[config.mk]
export PLATFORM = ihp-sg13g2
export DESIGN_NAME = free_list_ctrl
export DESIGN_NICKNAME = d
export VERILOG_FILES = /design/src/rtl/free_list_pkg.sv /design/src/rtl/free_list_ptr.sv /design/src/rtl/free_list_ctrl.sv
export SDC_FILE = /design/constraint.sdc
export NUM_CORES = 1
export LEC_CHECK = 0
export ABC_AREA = 1
export BUFFER_PORTS_ARGS = -buffer_cell sg13g2_buf_4
export CORE_AREA = 17 17 107 110
export CTS_CLUSTER_DIAMETER = 150
export DETAILED_ROUTE_END_ITERATION = 16
export DIE_AREA = 0 0 124 127
export SLEW_MARGIN = 20
export SYNTH_ARGS = -nofsm -noshare
export SYNTH_HDL_FRONTEND = slang
export SYNTH_SLANG_ARGS = --single-unit
[constraint.sdc]
create_clock -name clk -period 3.11 [get_ports clk]
set_clock_uncertainty 0.2 [all_clocks]
set_input_delay 0.1555 -clock clk [delete_from_list [all_inputs] [get_ports clk]]
set_output_delay 0.1555 -clock clk [all_outputs]
set_load 0.03 [all_outputs]
[src/rtl/free_list_pkg.sv]
// Shared types and helpers for the free-list controller: default sizing,
// the index type and the pointer wrap rule.
package free_list_pkg;

  localparam int unsigned default_num_entries = 8;
  localparam int unsigned default_addr_width  = $clog2(default_num_entries);
  localparam int unsigned default_cnt_width   = $clog2(default_num_entries + 1);

  typedef logic [default_addr_width-1:0] idx_t;

  // Advance a ring pointer over 0..n-1; n need not be a power of two.
  function automatic logic [31:0] next_ptr(input logic [31:0] ptr, input logic [31:0] n);
    return (ptr == n - 32'd1) ? 32'd0 : ptr + 32'd1;
  endfunction

endpackage

[src/rtl/free_list_ptr.sv]
// Wrap-around ring pointer with an increment enable; used for the head
// (allocation side) and tail (free side) of the index ring.
module free_list_ptr
  import free_list_pkg::*;
#(
  parameter int unsigned p_num_entries = default_num_entries,
  parameter int unsigned p_addr_width  = $clog2(p_num_entries)
) (
  input  logic                    clk,
  input  logic                    reset,
  input  logic                    inc,
  output logic [p_addr_width-1:0] ptr
);

  // NOTE: registers are written with non-blocking assignments so every
  // flop samples the pre-edge values of the others, as the hardware does.
  always_ff @(posedge clk) begin
    if (reset) begin
      ptr <= '0;
    end else if (inc) begin
      ptr <= p_addr_width'(next_ptr(32'(ptr), p_num_entries));
    end
  end

endmodule

[src/rtl/free_list_ctrl.sv]
// Free-list controller: hands out indices from an external 1r1w ring memory
// and reclaims them, rejecting frees of indices that are not outstanding.
module free_list_ctrl
  import free_list_pkg::*;
#(
  parameter int unsigned p_num_entries = default_num_entries,
  parameter int unsigned p_addr_width  = $clog2(p_num_entries),
  parameter int unsigned p_cnt_width   = $clog2(p_num_entries + 1)
) (
  input  logic                    clk,
  input  logic                    reset,
  output logic                    alloc_val,
  input  logic                    alloc_rdy,
  output logic [p_addr_width-1:0] alloc_idx,
  input  logic                    free_val,
  output logic                    free_rdy,
  input  logic [p_addr_width-1:0] free_idx,
  output logic                    mem_write_en,
  output logic [p_addr_width-1:0] mem_write_addr,
  output logic [p_addr_width-1:0] mem_write_data,
  output logic                    mem_read_en,
  output logic [p_addr_width-1:0] mem_read_addr,
  input  logic [p_addr_width-1:0] mem_read_data,
  output logic [p_cnt_width-1:0]  free_count,
  output logic                    err_bad_free,
  output logic [p_addr_width-1:0] err_idx
);

  // Outstanding bitmap spans the full index space so out-of-range indices
  // (non-power-of-two sizes) read as "not outstanding".
  localparam int unsigned          p_vec_size = 1 << p_addr_width;
  localparam logic [p_cnt_width-1:0] p_full   = p_cnt_width'(p_num_entries);
  localparam logic [p_cnt_width-1:0] p_one    = p_cnt_width'(1);

  logic [p_cnt_width-1:0]  count;
  logic [p_vec_size-1:0]   alloc_vec;
  logic [p_vec_size-1:0]   alloc_vec_next;
  logic [p_addr_width-1:0] head;
  logic [p_addr_width-1:0] tail;
  logic                    alloc_fire;
  logic                    alloc_in_range;
  logic                    free_fire;
  logic                    free_in_range;
  logic                    free_legal;
  logic                    free_bad;

  assign mem_read_en   = (count != '0) & ~reset;
  assign mem_read_addr = head;
  assign alloc_val     = mem_read_en;
  assign alloc_idx     = mem_read_data;
  assign alloc_fire    = alloc_val & alloc_rdy;
  assign free_rdy      = ~reset;
  assign free_count    = count;

  assign alloc_in_range = 32'(alloc_idx) < p_num_entries;
  assign free_in_range  = 32'(free_idx) < p_num_entries;
  assign free_fire      = free_val & ~reset;
  // Legality uses the registered bitmap, so a same-cycle alloc+free of one
  // index is rejected while the alloc still completes.
  assign free_legal     = free_fire & free_in_range & alloc_vec[free_idx];
  assign free_bad       = free_fire & ~free_legal;

  assign mem_write_en   = free_legal;
  assign mem_write_addr = tail;
  assign mem_write_data = free_idx;

  free_list_ptr #(
    .p_num_entries (p_num_entries),
    .p_addr_width  (p_addr_width)
  ) u_head (
    .clk   (clk),
    .reset (reset),
    .inc   (alloc_fire),
    .ptr   (head)
  );

  free_list_ptr #(
    .p_num_entries (p_num_entries),
    .p_addr_width  (p_addr_width)
  ) u_tail (
    .clk   (clk),
    .reset (reset),
    .inc   (free_legal),
    .ptr   (tail)
  );

  // NOTE: the next-state vector is assigned its current value first, so
  // every path through this block drives it and no latch is inferred.
  always_comb begin
    alloc_vec_next = alloc_vec;
    if (alloc_fire && alloc_in_range) begin
      alloc_vec_next[alloc_idx] = 1'b1;
    end
    if (free_legal) begin
      alloc_vec_next[free_idx] = 1'b0;
    end
  end

  // NOTE: the outstanding bitmap is plain flops and is cleared on reset;
  // the index ring memory outside this block restores its own identity
  // contents in the same reset cycle.
  always_ff @(posedge clk) begin
    if (reset) begin
      alloc_vec <= '0;
    end else begin
      alloc_vec <= alloc_vec_next;
    end
  end

  always_ff @(posedge clk) begin
    if (reset) begin
      count <= p_full;
    end else if (free_legal && !alloc_fire) begin
      count <= count + p_one;
    end else if (!free_legal && alloc_fire) begin
      count <= count - p_one;
    end
  end

  always_ff @(posedge clk) begin
    if (reset) begin
      err_bad_free <= 1'b0;
      err_idx      <= '0;
    end else begin
      err_bad_free <= free_bad;
      if (free_bad) begin
        err_idx <= free_idx;
      end
    end
  end

endmodule

=== Word level (Yosys, flattened, before mapping) ===
Cells that the tools add are included.

* Bitwise operators: 10
* Add/sub/neg operators: 4
* Eq/ne operators: 2
* Mux-type cells: 12
* $lt $le $gt $ge: 4
* Reduce and logical (&&, ||, !) cells: 8

{| class="wikitable"
|+ Operators with widths
! operator !! count
|-
| 8-bit 2-to-1 mux || 2
|-
| 8-bit AND || 1
|-
| 3-bit by 4-bit less-than comparator with 1-bit output (second input constant) || 2
|-
| 4-bit 2-to-1 mux || 2
|-
| 8-bit inverter || 1
|-
| 8-bit OR || 1
|-
| 3-bit by 1-bit adder with 3-bit output (second input constant) || 2
|-
| 1-bit demux with 3-bit select || 2
|-
| 3-bit == test (second input constant) || 2
|-
| 3-bit by 1-bit greater-or-equal comparator with 1-bit output (second input constant) || 2
|-
| 3-bit 2-to-1 mux || 2
|-
| 1-bit AND || 5
|-
| 4-bit by 1-bit adder with 4-bit output (second input constant) || 1
|-
| 1-bit logical AND || 4
|-
| 4-bit nonzero test || 1
|-
| 4-bit by 1-bit subtractor with 4-bit output (second input constant) || 1
|-
| 1-bit binary-select mux with 3-bit select || 1
|-
| 1-bit 2-to-1 mux || 3
|-
| 1-bit zero test || 2
|-
| 1-bit inverter || 2
|-
| 2-bit nonzero test || 1
|}

* Bits in registers: 22

=== Logic depth before layout (Yosys ltp) ===
Gate-level depths: netlist of the first run.

* Depth after elaboration: 8
* Mapped depth: 17
* Depth with buffers taken out: 16

=== Cells and area by module ===
Synthesis of the first run repeated with hierarchy kept, for this count alone.

* Cells, all modules: 166
* Area, all modules: 2,384.1 µm²

{| class="wikitable"
|+ Modules (own cells, without submodules)
! module !! cells an instance !! seq. area each (µm²) !! area an instance (µm²) !! times used
|-
| free_list_ctrl || 132 || 783.8 || 1,854.3 || 1
|-
| free_list_ptr || 17 || 147.0 || 264.9 || 2
|}

=== Least setup slack after synthesis of the first run ===
Ideal clock, no wire load.

* Path type: register -> register
* Start: reg count[0] (netlist: free_count[0])
* End: reg count[3] (netlist: free_count[3])
* Buffers on the path: 0
* Cell stages (with the launch flop): 14
* Arrival time: 1.209 ns
* Setup slack: 1.581 ns
* Data required time: 2.790 ns
* Setup time: 0.120 ns
* Path through: dfrbpq_1 nor2_1 nand3_1 and2_1 nand2_1 nor2b_2 inv_1 nand2_2 nand2_2 nand2_1 nand2_2 nand2_2 nand2_2 nand2_1

* Word-level cells in the longest chain between the ends: 6
* Elaborated cells between the ends (all ways): 11
* Those cells by class: 2 x add/sub; 2 x mux; 2 x bitwise; 5 x reduce/logical

{| class="wikitable"
|+ RTL lines
! element !! line !! source
|-
| start: declaration || free_list_ctrl.sv:35 || <nowiki>logic [p_cnt_width-1:0] count;</nowiki>
|-
| start signal: assignment || free_list_ctrl.sv:112 || <nowiki>count <= p_full;</nowiki>
|-
| start signal: assignment || free_list_ctrl.sv:114 || <nowiki>count <= count + p_one;</nowiki>
|-
| start signal: assignment || free_list_ctrl.sv:116 || <nowiki>count <= count - p_one;</nowiki>
|-
| 4-bit nonzero test * || free_list_ctrl.sv:47 || <nowiki>assign mem_read_en = (count != '0) & ~reset;</nowiki>
|-
| 1-bit AND * || free_list_ctrl.sv:47 ||
|-
| via alloc_val || free_list_ctrl.sv:12 || <nowiki>output logic alloc_val,</nowiki>
|-
| 1-bit AND * || free_list_ctrl.sv:51 || <nowiki>assign alloc_fire = alloc_val & alloc_rdy;</nowiki>
|-
| 1-bit zero test || free_list_ctrl.sv:113 || <nowiki>end else if (free_legal && !alloc_fire) begin</nowiki>
|-
| 1-bit logical AND || free_list_ctrl.sv:113 ||
|-
| 4-bit 2-to-1 mux / 2-bit nonzero test (equally long branches) || - ||
|}

Mark *: on every way through the listed nets, which the timed path passes. The rest lies on a longest branch. The select of a mux whose other input is x is not followed.
A chain may end at the register's enable or synchronous reset.

=== Worst setup path in the final report of the first run ===
* Start: reg count[0] (netlist: free_count[0])
* End: reg count[3] (netlist: free_count[3])

* Word-level cells in the longest chain between the ends: 6
* Elaborated cells between the ends (all ways): 11
* Those cells by class: 2 x add/sub; 2 x mux; 2 x bitwise; 5 x reduce/logical

{| class="wikitable"
|+ RTL lines
! element
|-
| branches (longest 6 deep; another with 4-bit by 1-bit subtractor with 4-bit output)
|}

Parallel ways; which one is timed is not known. The select of a mux whose other input is x is not followed.

==> results of run 1 <==
## power breakdown
part	internal, uW	switching, uW
Clock	61.2	63.2
Sequential	395	6.03
Combinational	36.5	50.0
## cell type report
cell class / count / area share (%)
flip-flops and latches: 22 / 36.3
multi-input cells: 108 / 34.4
repair buffers: 38 / 17.4
tie cells: 22 / 5.38
inverters: 18 / 3.67
clock buffers: 5 / 2.45
clock inverters: 2 / 0.367
## metal layers
layer	routed length (microns)	vias up	share of wire, %	track usage (%)
Metal1	-	626	-	-
Metal2	2320	441	56	10.1
Metal3	1810	8	43	6.24
Metal4	39	0	0.94	0
Metal5	0	-	0	0
## critical path: cells and delay by family (launching register included)
family	cells	cell delay, ns
flip-flops	1	0.24
AND/OR/NAND/NOR	12	0.86
AO/OA/AOI/OAI	1	0.09
## state kept, by name, summed over array words and instances (netlist names)
signal,flops
alloc_vec,8
free_count,4
err_bad_free,1
err_idx,3
u_head.ptr,3
u_tail.ptr,3
## metrics by stage
stage | instance area (sq um) | hold slack, ns
after floorplan | 2510 | 0.0702
after global placement | 2880 | 0.0835
after detailed placement | 2880 | 0.0885
after CTS | 2970 | 0.00193
after global routing | 2970 | 0.0145
final | 2970 | 0.00477
## worst paths after layout
kind	endpoint	startpoint	depth (start not counted)
max	free_count[3]	free_count[0]	13
min	free_count[0]	reset	4
max reg2reg	free_count[3]	free_count[0]	13
min reg2reg	alloc_vec[6]	alloc_vec[6]	2
## synth_stat cells
library cell  instances
nand3_1               9
nand2_2              14
a21oi_1              12
inv_4                 1
tiehi                 1
nor2_1               10
nand4_1               3
inv_1                14
xnor2_1               3
nor3_1               14
buf_8                 3
and2_1                1
o21ai_1               6
buf_4                 1
inv_2                 3
nand2_1              12
nor2b_1              10
a21oi_2               1
nor2b_2               3
buf_1                 8
nor2_2                4
nor4_1                6
dfrbpq_1             22
## cell families after synthesis
group	count (synthesis)	synth area share [%]
and+or+nand+nor	86	33.9
other	1	0.308
xor gates and xnor gates	3	1.85
buffers and inverters	30	10.7
DFF	22	45.7
AOI/OAI and AO/OA	19	7.54
==> impl_metrics.yaml, run 1 <==
run_status:
  status: "finished, final reports clean"
place:
  post-place-ws_ns: 1.45
  io_buffers: 33
  dp.cells: 208
  hpwlAfterDp_mm: 3.42
  gp_congestion: 0.482
critical_path:
  crit_arrival_ns: 1.37
  rrSetupSlack_ns: 1.62
  crit_type: "flop to flop"
  endpoint_kind: "flop"
  critical_path.cell_chain: "nor2_1 -> nand3_1 -> and2_1 -> nand2_1 -> nor2b_2 -> nor2b_2 -> a21oi_2 -> nand2_2 -> nand2_1 -> nand2_2 -> nand2_2 -> nand2_2 -> nand2_1"
  critical-path-max-stage-delay_ns: 0.24
  critPathRequiredTime_ns: 2.99
  path_common_cell: "nand2_2"
  cp-start-kind: "flop"
  cp_slowest_cell: "dfrbpq_1"
  crit_path_max_fanout: 6
global_routing:
  grt_pass1_vias: 1112
  antenna_found_initial: 0
  grt_util_all_layers_pct: 3.94
  overflow: 0
  grt_max_degree: 9
  grt_first_pass_wirelength_mm: 6.71
clock_network:
  clock_sinks: 22
  insertion_delay_ns: 0.20
  cts_buffers: 5
  cts_resized: 0
  clockBufferDepth: 2
  postCtsHoldBufs: 0
  h-tree-depth: 2
  cts_tree: "done"
  path_clk_slew_ns: 0.04
  postCtsSetupRepairBufs: 0
  root_buffer: "buf_4"
timing:
  setup-violations-final: 0
  post-route-period-util_pct: 47.8
  layout_min_cycle_time_ns: 1.49
  grt_setup_unrepaired: "false"
  drv_fanout: 0
  fin_ws_ns: 1.62
  finalSetupTns_ns: 0
  relSlewSlack_pct: 92.0
  worstMarginPinSlew_ns: 0.200
  fmax_mhz: 673
  hold_viol: 0
  slew_viol_final: 0
yosys:
  syn_inst: 161
  yosysSeqAreaShare_pct: 45.7
  synth_area_sq_um: 2360
  synth.distinct_cells: 23
  synth_warnings: 1
  yosys_register_bits: 22
  synth_top_cell_area_share_pct: 45.7
  synth_area_leaders: "dfrbpq_1 46%, nand2_2 6.5%, nor3_1 5.4%"
  synth_area_leader_cell: "dfrbpq_1"
  avgSynthCellArea_sq_um: 14.7
pwr:
  p_leak_uw: 0.333
  max-vdd-ir-drop_v: 0.00200
  power_density_nw_per_um2: 206
  p_total_uw: 612
finish:
  multi_input_area_sq_um: 1020
  final_cell_mix: "38 x buf_4, 22 x dfrbpq_1, 22 x tiehi"
  final_cells: 215
  fill_cells: 538
  post_route_cells_drive_above_1_share_pct: 29.8
  area_delta_synth_final_pct: 25.8
  final_nets: 225
  final_util_pct: 36.6
  layout_commonest_cell: "buf_4"
  regArea_sq_um: 1080
  diodes: 0
routing:
  drt-initial-drc-count: 65
  postRouteAntennaNets: 0
  routed_wl_mm: 4.17
  viasPerCell: 5.00
  via_count: 1075
  drtPass1Iterations: 4
  drc: 0
  wl_per_cell_microns: 19.4
floorplan:
  core_sq_um: 8100
  start_util_pct: 29.1
  dieArea_sq_um: 15700
  die_y_microns: 127
  pin_count: 34
  rows: 24
  die_w_microns: 124
  n_tap_cell: 0
min_path:
  min_path_type: "primary input to flop"
run:
  drv_cap: 0
(Power assumes the default switching activity.)
==> inputs of run 2 (changes only) <==
Clock period 3.11 ns to 1.35 ns, I/O delays scaled along.
==> impl_metrics.yaml, run 2 (synthesis gave the netlist of run 1 again) <==
run_status:
  status: "finished, violations left"
  violations: "setup timing"
floorplan:
  rows: 24
  die_w_microns: 124
  core_sq_um: 8100
  n_tap_cell: 0
  start_util_pct: 29.1
  dieArea_sq_um: 15700
  die_y_microns: 127
  pin_count: 34
timing:
  drv_fanout: 0
  hold_viol: 0
  relSlewSlack_pct: 92.1
  worstMarginPinSlew_ns: 0.199
  grt_setup_unrepaired: "true"
  fmax_mhz: 736
  slew_viol_final: 0
  fin_ws_ns: -0.00816
  setup-violations-final: 1
  post-route-period-util_pct: 101
  layout_min_cycle_time_ns: 1.36
  finalSetupTns_ns: -0.00816
  hold_slack_ns: 0.0115
critical_path:
  critical_path_buf_inv_count: 0
  r2r_start: "alloc_vec[2]"
  crit_arrival_ns: 1.23
  endpoint_kind: "flop"
  crit_end: "free_count[3]"
  crit_path_max_fanout: 4
  critical-path-max-stage-delay_ns: 0.21
  cp_slowest_cell: "dfrbpq_1"
  path_common_cell: "nand2_2"
  critPathRequiredTime_ns: 1.23
  r2r-end: "free_count[3]"
  critical_path.cell_chain: "nand4_1 -> nand2_1 -> nor2_1 -> nand2_2 -> nand2_2 -> nor2b_2 -> nor2b_2 -> a21oi_2 -> nand2_2 -> nand2_2 -> nand2_2 -> nand2_2 -> nand2_2 -> nand2_2"
  reg2regPathDepth: 14
  cp.depth: 14
  rrSetupSlack_ns: -0.008
  critical-path-top-delay-family: "simple AND/OR/NAND/NOR gates"
  cp-start-kind: "flop"
  crit_type: "flop to flop"
  critPathLaunch: "alloc_vec[2]"
finish:
  final_util_pct: 41.8
  post_route_cells_drive_above_1_share_pct: 34.1
  top_register: "alloc_vec"
  largest_register_ffs: 8
  final_area_sq_um: 3390
  diodes: 0
  area_delta_synth_final_pct: 43.6
  final_cell_mix: "38 x buf_4, 23 x buf_1, 22 x tiehi"
  layout_commonest_cell: "buf_4"
  final_nets: 256
global_routing:
  grt_util_all_layers_pct: 4.17
  overflow: 0
  antenna_found_initial: 0
  grt_max_degree: 9
  grt_first_pass_wirelength_mm: 7.13
  grt_pass1_vias: 1226
min_path:
  min_path_type: "primary input to flop"
  hold_depth: 4
  hold_start: "free_idx[2]"
routing:
  wl_per_cell_microns: 19.2
  drtPass1Iterations: 4
  drt-initial-drc-count: 70
  viasPerCell: 5.06
  routed_wl_mm: 4.73
  drc: 0
  via_count: 1244
  postRouteAntennaNets: 0
clock_network:
  cts_buffers: 5
  insertion_delay_ns: 0.19
  root_buffer: "buf_4"
  h-tree-depth: 2
  clock_sinks: 22
  clockBufferDepth: 2
  path_clk_slew_ns: 0.05
  cts_tree: "done"
place:
  placed_cell_area_sq_um: 3010
  hpwlAfterDp_mm: 3.55
  io_buffers: 33
  gp_congestion: 0.480
run:
  drv_cap: 0
pwr:
  p_total_uw: 1460
  p_leak_uw: 0.311
  power_density_nw_per_um2: 432
  max-vdd-ir-drop_v: 0.00357
-- run 2: final cells by class --
cell class	instances	area, sq um
clock inverters	2	10.9
multi-input cells	108	1090
tie cells	22	160
flip-flops and latches	22	1090
repair buffers	69	858
clock buffers	5	72.6
inverters	18	112
fillers	528	4710
-- run 2: timing repair --
action | 4_1_cts | 5_1_grt
setup buffers | 0 | 4
pin swaps | 3 | 9
hold buffers | 13 | 0
gates resized for setup | 0 | 13
endpoints found under the setup margin | 3 | 14
hold endpoints to repair | 16 | 0
gates cloned | 0 | 0
-- run 2: through the flow --
| stage | worst slack, ns | std cells |
|---|---|---|
| floorplan | -0.0212 | 182 |
| global placement | -0.00495 | 223 |
| detailed placement | -0.0258 | 223 |
| CTS | 0.00187 | 243 |
| global route | -0.113 | 246 |
| finish | -0.00816 | 246 |
-- run 2: metal layers --
layer   part of all wire [%]  routed length (microns)  global-route usage (%)
Metal2                    55                     2580                    10.4
Metal5                     0                        0                       0
Metal3                    43                     2030                    6.74
Metal4                   2.5                      117                  0.0937
-- run 2: where the power goes --
part / switching, uW / internal (uW)
sequential: 9.77 / 912
clock: 149 / 141
combinational: 134 / 117
total: 294 / 1170
-- run 2: worst register-to-register path, stage by stage, from the launching register on --
cell	delay, ns
dfrbpq_1	0.21
nand4_1	0.12
nand2_1	0.06
nor2_1	0.04
nand2_2	0.04
nand2_2	0.06
nor2b_2	0.11
nor2b_2	0.06
a21oi_2	0.08
nand2_2	0.08
nand2_2	0.04
nand2_2	0.05
nand2_2	0.04
nand2_2	0.04
nand2_2	0.03
-- run 2: how the worst min path moves through the flow --
stage,end,slack [ns]
4_1_cts,alloc_vec[5],0.008
3_5_place_dp,alloc_vec[0],0.09
6_report,alloc_vec[5],0.01
2_1_floorplan,u_tail.ptr[1],-0.006
5_1_grt,alloc_vec[5],0.02
3_3_place_gp,alloc_vec[7],0.09
==> inputs of run 3 (changes only) <==
Settings changed: CORE_AREA 17 17 107 110 to 17 17 108 111, DIE_AREA 0 0 124 127 to 0 0 125 128, SYNTH_HIERARCHICAL from default to 1.
==> impl_metrics.yaml, run 3 <==
run_status:
  status: "finished, violations left"
  violations: "setup timing"
critical_path:
  critPathLaunch: "free_count[1]"
  rrSetupSlack_ns: -0.006
  reg2regPathDepth: 13
  critPathRequiredTime_ns: 1.22
  crit_type: "flop to flop"
  r2r-end: "free_count[3]"
  cp-start-kind: "flop"
  crit_path_max_fanout: 4
  endpoint_kind: "flop"
  crit_arrival_ns: 1.23
  r2r_start: "free_count[1]"
global_routing:
  grt_max_degree: 9
  antenna_found_initial: 0
  grt_util_all_layers_pct: 4.33
  overflow: 0
  grt_first_pass_wirelength_mm: 7.70
  grt_pass1_vias: 1322
clock_network:
  h-tree-depth: 2
  root_buffer: "buf_4"
  insertion_delay_ns: 0.19
  cts_tree: "done"
  clockBufferDepth: 2
  path_clk_slew_ns: 0.05
  clock_sinks: 22
  cts_buffers: 5
pwr:
  p_leak_uw: 0.321
  max-vdd-ir-drop_v: 0.00416
  p_total_uw: 1460
  power_density_nw_per_um2: 428
timing:
  finalSetupTns_ns: -0.00641
  slew_viol_final: 0
  fin_ws_ns: -0.00641
  drv_fanout: 0
  relSlewSlack_pct: 93.6
  setup-violations-final: 1
  grt_setup_unrepaired: "true"
  fmax_mhz: 737
  layout_min_cycle_time_ns: 1.36
  worstMarginPinSlew_ns: 0.159
  hold_viol: 0
  post-route-period-util_pct: 100
yosys:
  yosysSeqAreaShare_pct: 45.2
  synth_area_leader_cell: "dfrbpq_1"
  synth_area_sq_um: 2380
  synth.distinct_cells: 23
  synth_top_cell_area_share_pct: 45.2
  avgSynthCellArea_sq_um: 14.4
  yosys_register_bits: 22
  ys.flop_type: "dfrbpq_1"
  synth_warnings: 5
  synth.most_common_cell: "dfrbpq_1"
  syn_inst: 166
  synth_area_leaders: "dfrbpq_1 45%, nand2_1 5.5%, nand2_2 5.5%"
  ys_top_cells_by_count: "22 x dfrbpq_1, 18 x nand2_1, 15 x inv_1"
place:
  io_buffers: 33
  hpwlAfterDp_mm: 3.62
  gp_congestion: 0.485
floorplan:
  start_util_pct: 29.0
  pin_count: 34
  rows: 24
  dieArea_sq_um: 16000
  core_sq_um: 8230
  die_w_microns: 125
  n_tap_cell: 0
  die_y_microns: 128
finish:
  final_cell_mix: "38 x buf_4, 22 x tiehi, 18 x buf_1"
  final_nets: 261
  fill_cells: 529
  largest_register_ffs: 8
  area_delta_synth_final_pct: 43.5
  top_register: "alloc_vec"
  diodes: 0
  post_route_cells_drive_above_1_share_pct: 33.9
  layout_commonest_cell: "buf_4"
  final_util_pct: 41.6
routing:
  drt-initial-drc-count: 79
  via_count: 1263
  drt-metal2-wl_mm: 2.49
  drc: 0
  postRouteAntennaNets: 0
  wl_per_cell_microns: 19.1
  wl_metal4_microns: 41
  drtPass1Iterations: 4
  routed_wl_mm: 4.78
  metal3_length_mm: 2.25
  viasPerCell: 5.03
min_path:
  min_path_type: "primary input to flop"
  hold_end: "alloc_vec[1]"
  hold_depth: 4
  hold_start: "free_idx[0]"
run:
  drv_cap: 0
## run 3: per-stage QoR
stage          hold WS, ns  setup WS, ns  instances  instance area, sq um
2_1_floorplan      -0.0738       -0.0214        185                  2540
3_3_place_gp        0.0572      0.000402        223                  3020
3_5_place_dp        0.0546       -0.0312        223                  3020
4_1_cts             0.0133       0.00478        247                  3370
5_1_grt             0.0336        -0.119        251                  3420
6_report           0.00916      -0.00641        251                  3420
## run 3: worst max-delay path by stage
| stage | to | slack [ns] | cells after the start |
|---|---|---|---|
| 4_1_cts | free_count[3] | 0.005 | 14 |
| 6_report | free_count[3] | -0.006 | 13 |
| 2_1_floorplan | free_count[3] | -0.02 | 13 |
| 5_1_grt | free_count[3] | -0.12 | 14 |
| 3_5_place_dp | free_count[3] | -0.03 | 17 |
| 3_3_place_gp | free_count[3] | 0.0004 | 17 |
## run 3: final cells by class
class	instances	area, sq um	area share [%]
clock buffer	5	72.6	2.12
inverter	18	114	3.34
sequential	22	1090	31.9
clock inverter	2	10.9	0.318
multi-input combinational	112	1080	31.6
tie	22	160	4.67
timing repair buffer	70	891	26.0
## run 3: logic make-up after synthesis
group	Yosys count	share of synthesized area, %
XOR/XNOR	3	1.83
flip-flops	22	45.2
buffers and inverters	29	9.51
AND/OR/NAND/NOR	86	33.6
other	3	0.913
AO/OA/AOI/OAI	23	8.98
## run 3: worst max-delay path, cell delays in order, from the launching register on
cell      delay [ns]
dfrbpq_2        0.19
nor2_2          0.05
nand3_1         0.08
and2_2          0.10
nand2_2         0.04
nor2b_2         0.17
nor2b_2         0.06
a21oi_2         0.08
nand2_2         0.07
nand2_2         0.05
nand2_2         0.05
nand2_2         0.04
nand2_2         0.05
nand2_2         0.03
## run 3: report_power, final
group	internal [uW]	switching (uW)	total, uW
sequential	913	11.0	924
clock	141	145	287
combinational	119	134	254
total	1170	291	1460
## run 3: routing by layer
metal   track usage, %  part of all wire, %  vias up
Metal5               0                    0        -
Metal4               0                 0.86        0
Metal3            7.31                   47       14
Metal2            10.4                   52      547
Metal1               -                    -      702
## run 3: timing repair
action	CTS	global route
setup buffers	2	4
hold buffers	15	0
endpoints found under the setup margin	4	14
hold endpoints to repair	19	0
gates resized for setup	4	10
pin swaps	1	11
